===== src/rtl/rv_pkg.sv =====
// Shared types and constants for the RV32I decode/issue stage.
package rv_pkg;

   localparam logic [6:0] OPC_OP     = 7'b0110011;
   localparam logic [6:0] OPC_OP_IMM = 7'b0010011;

   typedef logic [4:0] reg_idx_t;

   typedef struct packed {
      logic        i_en;
      logic [2:0]  funct3;
      logic [6:0]  funct7;
      logic [31:0] rs1;
      logic [31:0] rs2;
      reg_idx_t    rd;
   } issue_bundle_t;

   // Sign-extended I-type immediate; shift encodings keep bits [11:5] intact.
   function automatic logic [31:0] imm_i(input logic [31:0] instr);
      return {{20{instr[31]}}, instr[31:20]};
   endfunction

endpackage


===== src/rtl/rv_regfile.sv =====
// 32x32 register file: two asynchronous read ports, one synchronous write port.
// x0 is hardwired to zero; RESET_REGFILE selects whether reset clears the array.
module rv_regfile
   import rv_pkg::*;
#(
   parameter bit RESET_REGFILE = 1'b1
) (
   input  logic        clk,
   input  logic        rst,
   input  reg_idx_t    raddr1,
   input  reg_idx_t    raddr2,
   output logic [31:0] rdata1,
   output logic [31:0] rdata2,
   input  logic        we,
   input  reg_idx_t    waddr,
   input  logic [31:0] wdata
);

   logic [31:0] mem [32];
   logic        wr_en;

   assign wr_en = we && (waddr != '0);

   generate
      if (RESET_REGFILE) begin : g_rst
         always_ff @(posedge clk or posedge rst) begin
            if (rst) begin
               for (int i = 0; i < 32; i++) begin
                  mem[i] <= '0;
               end
            end else if (wr_en) begin
               mem[waddr] <= wdata;
            end
         end
      end else begin : g_norst
         always_ff @(posedge clk) begin
            if (wr_en) begin
               mem[waddr] <= wdata;
            end
         end
      end
   endgenerate

   assign rdata1 = (raddr1 == '0) ? '0 : mem[raddr1];
   assign rdata2 = (raddr2 == '0) ? '0 : mem[raddr2];

endmodule


===== src/rtl/rv_decode_issue.sv =====
// RV32I OP/OP-IMM decode and operand issue with RAW scoreboard stalls.
// Define RV_DECODE_BYPASS_EN to forward same-cycle writebacks into operands.
module rv_decode_issue
   import rv_pkg::*;
#(
   parameter bit RESET_REGFILE = 1'b1,
   parameter int SB_WIDTH      = 32
) (
   input  logic        clk,
   input  logic        rst,
   input  logic        in_valid,
   output logic        in_ready,
   input  logic [31:0] in_instr,
   output logic        out_valid,
   input  logic        out_ready,
   output logic        out_i_en,
   output logic [2:0]  out_funct3,
   output logic [6:0]  out_funct7,
   output logic [31:0] out_rs1,
   output logic [31:0] out_rs2,
   output logic [4:0]  out_rd,
   input  logic        wb_en,
   input  logic [4:0]  wb_addr,
   input  logic [31:0] wb_data,
   output logic        illegal
);

   logic [6:0]          opcode;
   reg_idx_t            rs1_idx;
   reg_idx_t            rs2_idx;
   reg_idx_t            rd_idx;
   logic                is_op;
   logic                is_op_imm;
   logic                legal;
   logic [31:0]         rf_rdata1;
   logic [31:0]         rf_rdata2;
   logic [31:0]         rs1_val;
   logic [31:0]         rs2_val;
   logic [SB_WIDTH-1:0] busy_reg;
   logic [SB_WIDTH-1:0] busy_next;
   logic [SB_WIDTH-1:0] busy_eff;
   logic [SB_WIDTH-1:0] set_vec;
   logic [SB_WIDTH-1:0] clr_vec;
   logic                hazard;
   logic                accept;
   logic                issue;
   issue_bundle_t       bundle_reg;
   issue_bundle_t       bundle_next;
   logic                out_valid_reg;
   logic                illegal_reg;

   assign opcode    = in_instr[6:0];
   assign rd_idx    = in_instr[11:7];
   assign rs1_idx   = in_instr[19:15];
   assign rs2_idx   = in_instr[24:20];
   assign is_op     = (opcode == OPC_OP);
   assign is_op_imm = (opcode == OPC_OP_IMM);
   assign legal     = is_op || is_op_imm;

   rv_regfile #(
      .RESET_REGFILE (RESET_REGFILE)
   ) u_regfile (
      .clk    (clk),
      .rst    (rst),
      .raddr1 (rs1_idx),
      .raddr2 (rs2_idx),
      .rdata1 (rf_rdata1),
      .rdata2 (rf_rdata2),
      .we     (wb_en),
      .waddr  (wb_addr),
      .wdata  (wb_data)
   );

   // Per-entry set (new writer issued) and clear (writeback) strobes; x0 never tracked.
   genvar gi;
   generate
      for (gi = 0; gi < SB_WIDTH; gi++) begin : g_sb
         if (gi == 0) begin : g_x0
            assign set_vec[gi] = 1'b0;
            assign clr_vec[gi] = 1'b0;
         end else begin : g_xn
            assign set_vec[gi] = issue && (rd_idx == reg_idx_t'(gi));
            assign clr_vec[gi] = wb_en && (wb_addr == reg_idx_t'(gi));
         end
      end
   endgenerate

`ifdef RV_DECODE_BYPASS_EN
   assign busy_eff = busy_reg & ~clr_vec;
   assign rs1_val  = (wb_en && (wb_addr == rs1_idx) && (rs1_idx != '0)) ? wb_data : rf_rdata1;
   assign rs2_val  = (wb_en && (wb_addr == rs2_idx) && (rs2_idx != '0)) ? wb_data : rf_rdata2;
`else
   assign busy_eff = busy_reg;
   assign rs1_val  = rf_rdata1;
   assign rs2_val  = rf_rdata2;
`endif

   // Illegal opcodes have no operands, so they never stall.
   assign hazard   = legal && (busy_eff[rs1_idx] || (is_op && busy_eff[rs2_idx]));
   assign in_ready = (!out_valid_reg || out_ready) && !hazard;
   assign accept   = in_valid && in_ready;
   assign issue    = accept && legal;

   always_comb begin
      bundle_next        = '0;
      bundle_next.i_en   = is_op_imm;
      bundle_next.funct3 = in_instr[14:12];
      bundle_next.funct7 = is_op ? in_instr[31:25] : 7'd0;
      bundle_next.rs1    = rs1_val;
      bundle_next.rs2    = is_op_imm ? imm_i(in_instr) : rs2_val;
      bundle_next.rd     = rd_idx;
   end

   // Set after clear so a same-edge issue to the writeback index keeps ownership.
   assign busy_next = (busy_reg & ~clr_vec) | set_vec;

   always_ff @(posedge clk or posedge rst) begin
      if (rst) begin
         out_valid_reg <= 1'b0;
         bundle_reg    <= '0;
         illegal_reg   <= 1'b0;
         busy_reg      <= '0;
      end else begin
         if (issue) begin
            out_valid_reg <= 1'b1;
            bundle_reg    <= bundle_next;
         end else if (out_ready) begin
            out_valid_reg <= 1'b0;
         end
         illegal_reg <= accept && !legal;
         busy_reg    <= busy_next;
      end
   end

   assign out_valid  = out_valid_reg;
   assign out_i_en   = bundle_reg.i_en;
   assign out_funct3 = bundle_reg.funct3;
   assign out_funct7 = bundle_reg.funct7;
   assign out_rs1    = bundle_reg.rs1;
   assign out_rs2    = bundle_reg.rs2;
   assign out_rd     = bundle_reg.rd;
   assign illegal    = illegal_reg;

endmodule


===== config.mk =====
export PLATFORM = ihp-sg13g2
export DESIGN_NAME = rv_decode_issue
export DESIGN_NICKNAME = d
export VERILOG_FILES = /design/src/rtl/rv_pkg.sv /design/src/rtl/rv_regfile.sv /design/src/rtl/rv_decode_issue.sv
export SDC_FILE = /design/constraint.sdc
export NUM_CORES = 2
export LEC_CHECK = 0
export ABC_AREA = 1
export BUFFER_PORTS_ARGS = -buffer_cell sg13g2_buf_1
export CORE_UTILIZATION = 60
export DETAILED_ROUTE_END_ITERATION = 12
export HOLD_SLACK_MARGIN = 0.06
export PLACE_DENSITY = 0.86
export RECOVER_POWER = 100
export SKIP_LAST_GASP = 1
export SYNTH_ARGS = -nofsm -noshare
export SYNTH_HDL_FRONTEND = slang
export SYNTH_HIERARCHICAL = 1
export SYNTH_SLANG_ARGS = --single-unit
export TNS_END_PERCENT = 20

===== constraint.sdc =====
create_clock -name clk -period 24.9 [get_ports clk]
set_clock_uncertainty 0.2 [all_clocks]
set_input_delay 3.735 -clock clk [delete_from_list [all_inputs] [get_ports clk]]
set_output_delay 3.735 -clock clk [all_outputs]
set_load 0.01 [all_outputs]

==> run metrics <==
leak pwr 5750 nW; CTS H-tree lvls 5; number of hold buffers added after cts 0; number of port buffers 156; final estimated routing congestion in global placement 0.611; Slowest Stage Delay on Critical Path 0.23 ns; number of failing hold endpoints at the final stage 0; Period Utilization, post-route 0.369; number of max-capacitance violations reported 0; ordered list of cells on the worst path buf_1 -> buf_1 -> buf_1 -> inv_8 -> buf_1 -> nand2_1 -> nand3_1 -> nand3_1 -> nand3_1 -> nand2_1 -> nand2_1 -> nor2_1 -> nor2b_2 -> and2_1 -> buf_1; top library cells by usage in the layout, fill and taps aside sg13g2_nand2_1, sg13g2_buf_1, sg13g2_o21ai_1, sg13g2_dfrbpq_1, sg13g2_nand3_1; crit-path max FO 8; peak ir drop on the vdd network 1.62 mV; Worst path depth 15; Yosys reg bits 1105; Max transition margin 0.600; Starting Density 0.603; Worst Path Buf+Inv 6; violations in the final reports max-fanout violations; number of buffers added for setup after CTS 0; die boundary width 491 um; number of instances in the synthesized netlist 8691; total nets after synthesis 8765; Layout Area Growth over Synthesis 2.75%; Floorplan Core Area 206000 um2; endpoint arrival time on the critical path 5.24 ns; post-layout worst setup margin 15.72 ns; WP data required 20.97 ns; DP Wirelength 249 mm; overall die height 491 um; Final Non-Filler Cells 9467; slowest stage cell on the critical path sg13g2_buf_1; Final Util 0.620; mean area per synthesized cell 14.3 um2; clock tree from TritonCTS done; compound-gate portion of the synthesized area 0.155; Pwr per Cell Area 42.3 nW/um2; pins over their fanout limit 1; area share of xor/xnor cells in the synthesized design 0; DRC violation count after routing 0; kind of end point of the critical path primary output; number of nets with antenna violations after routing 0; Resized cells post-CTS 0; row count 120; number of tap cells inserted 0; total negative slack for setup checks 0 ns; total iterations of the first detailed-routing run 8; kind of start point of the critical path input port; DP Worst Slack 15.77 ns; Primary FF master, synth sg13g2_dfrbpq_1; routed wire length per instance 35.5 um; Via Count 69306; worst setup path startpoint in_instr[22]; number of I/O pins 157; insertion delay to the later sink of the worst-skew pair 0.42 ns; measured slew at the worst slew-check pin 1.00 ns; largest buffer count on any clock path 4; number of placed cells counting well taps 9265; basic-gate share of the synthesized area counting and, or, nand and nor cells 0.262; Hold Path Origin u_regfile/mem[765]$_DFFE_PP0P_; overall routed net length 336 mm; pins over their slew limit 0; proportion of synthesized area in mux cells 0; hold-critical path depth 2; die area 241000 um2; Final min period 9.18 ns; master cell of the clock root buffer sg13g2_buf_16; largest net degree at the start of global routing 17; gr usage total 0.174; unrepaired setup endpoints after global routing no; Register-to-Register Path Depth 19; number of nets in the layout 9529; TritonCTS buffer count 188; worst reg2reg path startpoint busy_eff[1]$_DFF_PP0_; antenna violations before repair 0; sequential fraction of the synthesis area 0.435; largest register by flop count u_regfile/mem; category of the most critical setup path in2out; status complete, but fails checks; mapped cell area 125000 um2; number of global-route vias before repair 63982; CP dominant cell by count sg13g2_buf_1; Max Clock Freq 109 MHz; commonest non-fill, non-tap cell in the layout sg13g2_nand2_1; worst hold path type reg2reg; global-route congestion overflow total 0; count of different cell masters after synthesis 31; max reg flops 992; share of final-layout standard cells stronger than drive strength 1 0.0395; final setup fails 0; drt first-iter violations 7921; wire length of the first global-routing pass 494 mm; clock transition at the registers of the reported paths 0.02 ns; TritonCTS Sinks 1105; vias per std cell 7.32; dominant delay contributor by cell family on the critical path buffers and inverters; Synth Warn # 4; combinational family with the most area after synthesis simple AND/OR/NAND/NOR gates
report_power, final:
part / switching, mW / internal, mW
clock: 0.581 / 1.17
sequential: 0.153 / 2.83
combinational: 0.440 / 0.226
total: 1.17 / 4.23
Yosys cell counts, types with 48 or more instances:
cell type        instances  share of area
sg13g2_nand2_2         101         0.0088
sg13g2_buf_2           135         0.0098
sg13g2_nand3_1         769          0.056
sg13g2_o21ai_1        1342          0.098
sg13g2_inv_1           601          0.026
sg13g2_nand2_1        2486           0.14
sg13g2_buf_8           334          0.063
sg13g2_buf_4           133          0.016
sg13g2_nor2_1          390          0.023
sg13g2_nor2_2           63         0.0055
sg13g2_a22oi_1          48         0.0042
sg13g2_buf_1            99         0.0058
sg13g2_nor3_1           56         0.0041
sg13g2_nor2b_1         156          0.011
sg13g2_a21oi_2          68         0.0079
sg13g2_dfrbpq_1       1105           0.43
sg13g2_a21oi_1         619          0.045
sg13g2_buf_16           72          0.026
sg13g2_nand2b_1         61         0.0044
stage by stage:
| step | total power [mW] | cell area, um2 | hold slack (ns) |
|---|---|---|---|
| CTS | 5.36 | 128000 | 0.0887 |
| finish | 5.41 | 128000 | 0.0895 |
| global placement | 3.58 | 119000 | 0.0770 |
| detailed placement | 3.63 | 119000 | 0.0809 |
| floorplan | 3.59 | 125000 | 0.0661 |
| global route | 5.53 | 128000 | 0.0980 |
kinds of logic after synthesis:
family,Yosys count
AOI/OAI and AO/OA,2078
buffers and inverters,1392
DFF,1105
and+or+nand+nor,4116
cell type report:
cell class                      instances  area [um2]
Antenna cell                            1        5.44
Inverter                              619        3450
Multi-Input combinational cell       6194       51500
Fill cell                           10200       78500
Sequential cell                      1105       54100
Timing Repair Buffer                 1347        9780
Clock buffer                          200        9070
Clock inverter                          1        5.44
worst paths after layout:
path	slack, ns	to
max reg2reg	21.99	out_rs1[18]$_DFFE_PP0P_
min reg2reg	0.09	u_regfile/mem[765]$_DFFE_PP0P_
min in group asynchronous	3.48	busy_eff[19]$_DFF_PP0_
max in group asynchronous	18.51	u_regfile/mem[404]$_DFFE_PP0P_
max	15.72	in_ready
min	0.09	u_regfile/mem[765]$_DFFE_PP0P_
metal layers:
metal	track usage	routed length, um	vias up
Metal3	0.270	144000	6346
Metal1	-	-	30591
Metal2	0.397	136000	31924
Metal5	0.00347	5280	-
Metal4	0.0379	51200	445
worst min-delay path: stages (launching register included):
cell and delay (ns):
sg13g2_dfrbpq_1 0.17, sg13g2_nand2_1 0.04, sg13g2_o21ai_1 0.04
Power figures use the tool's default switching activity.
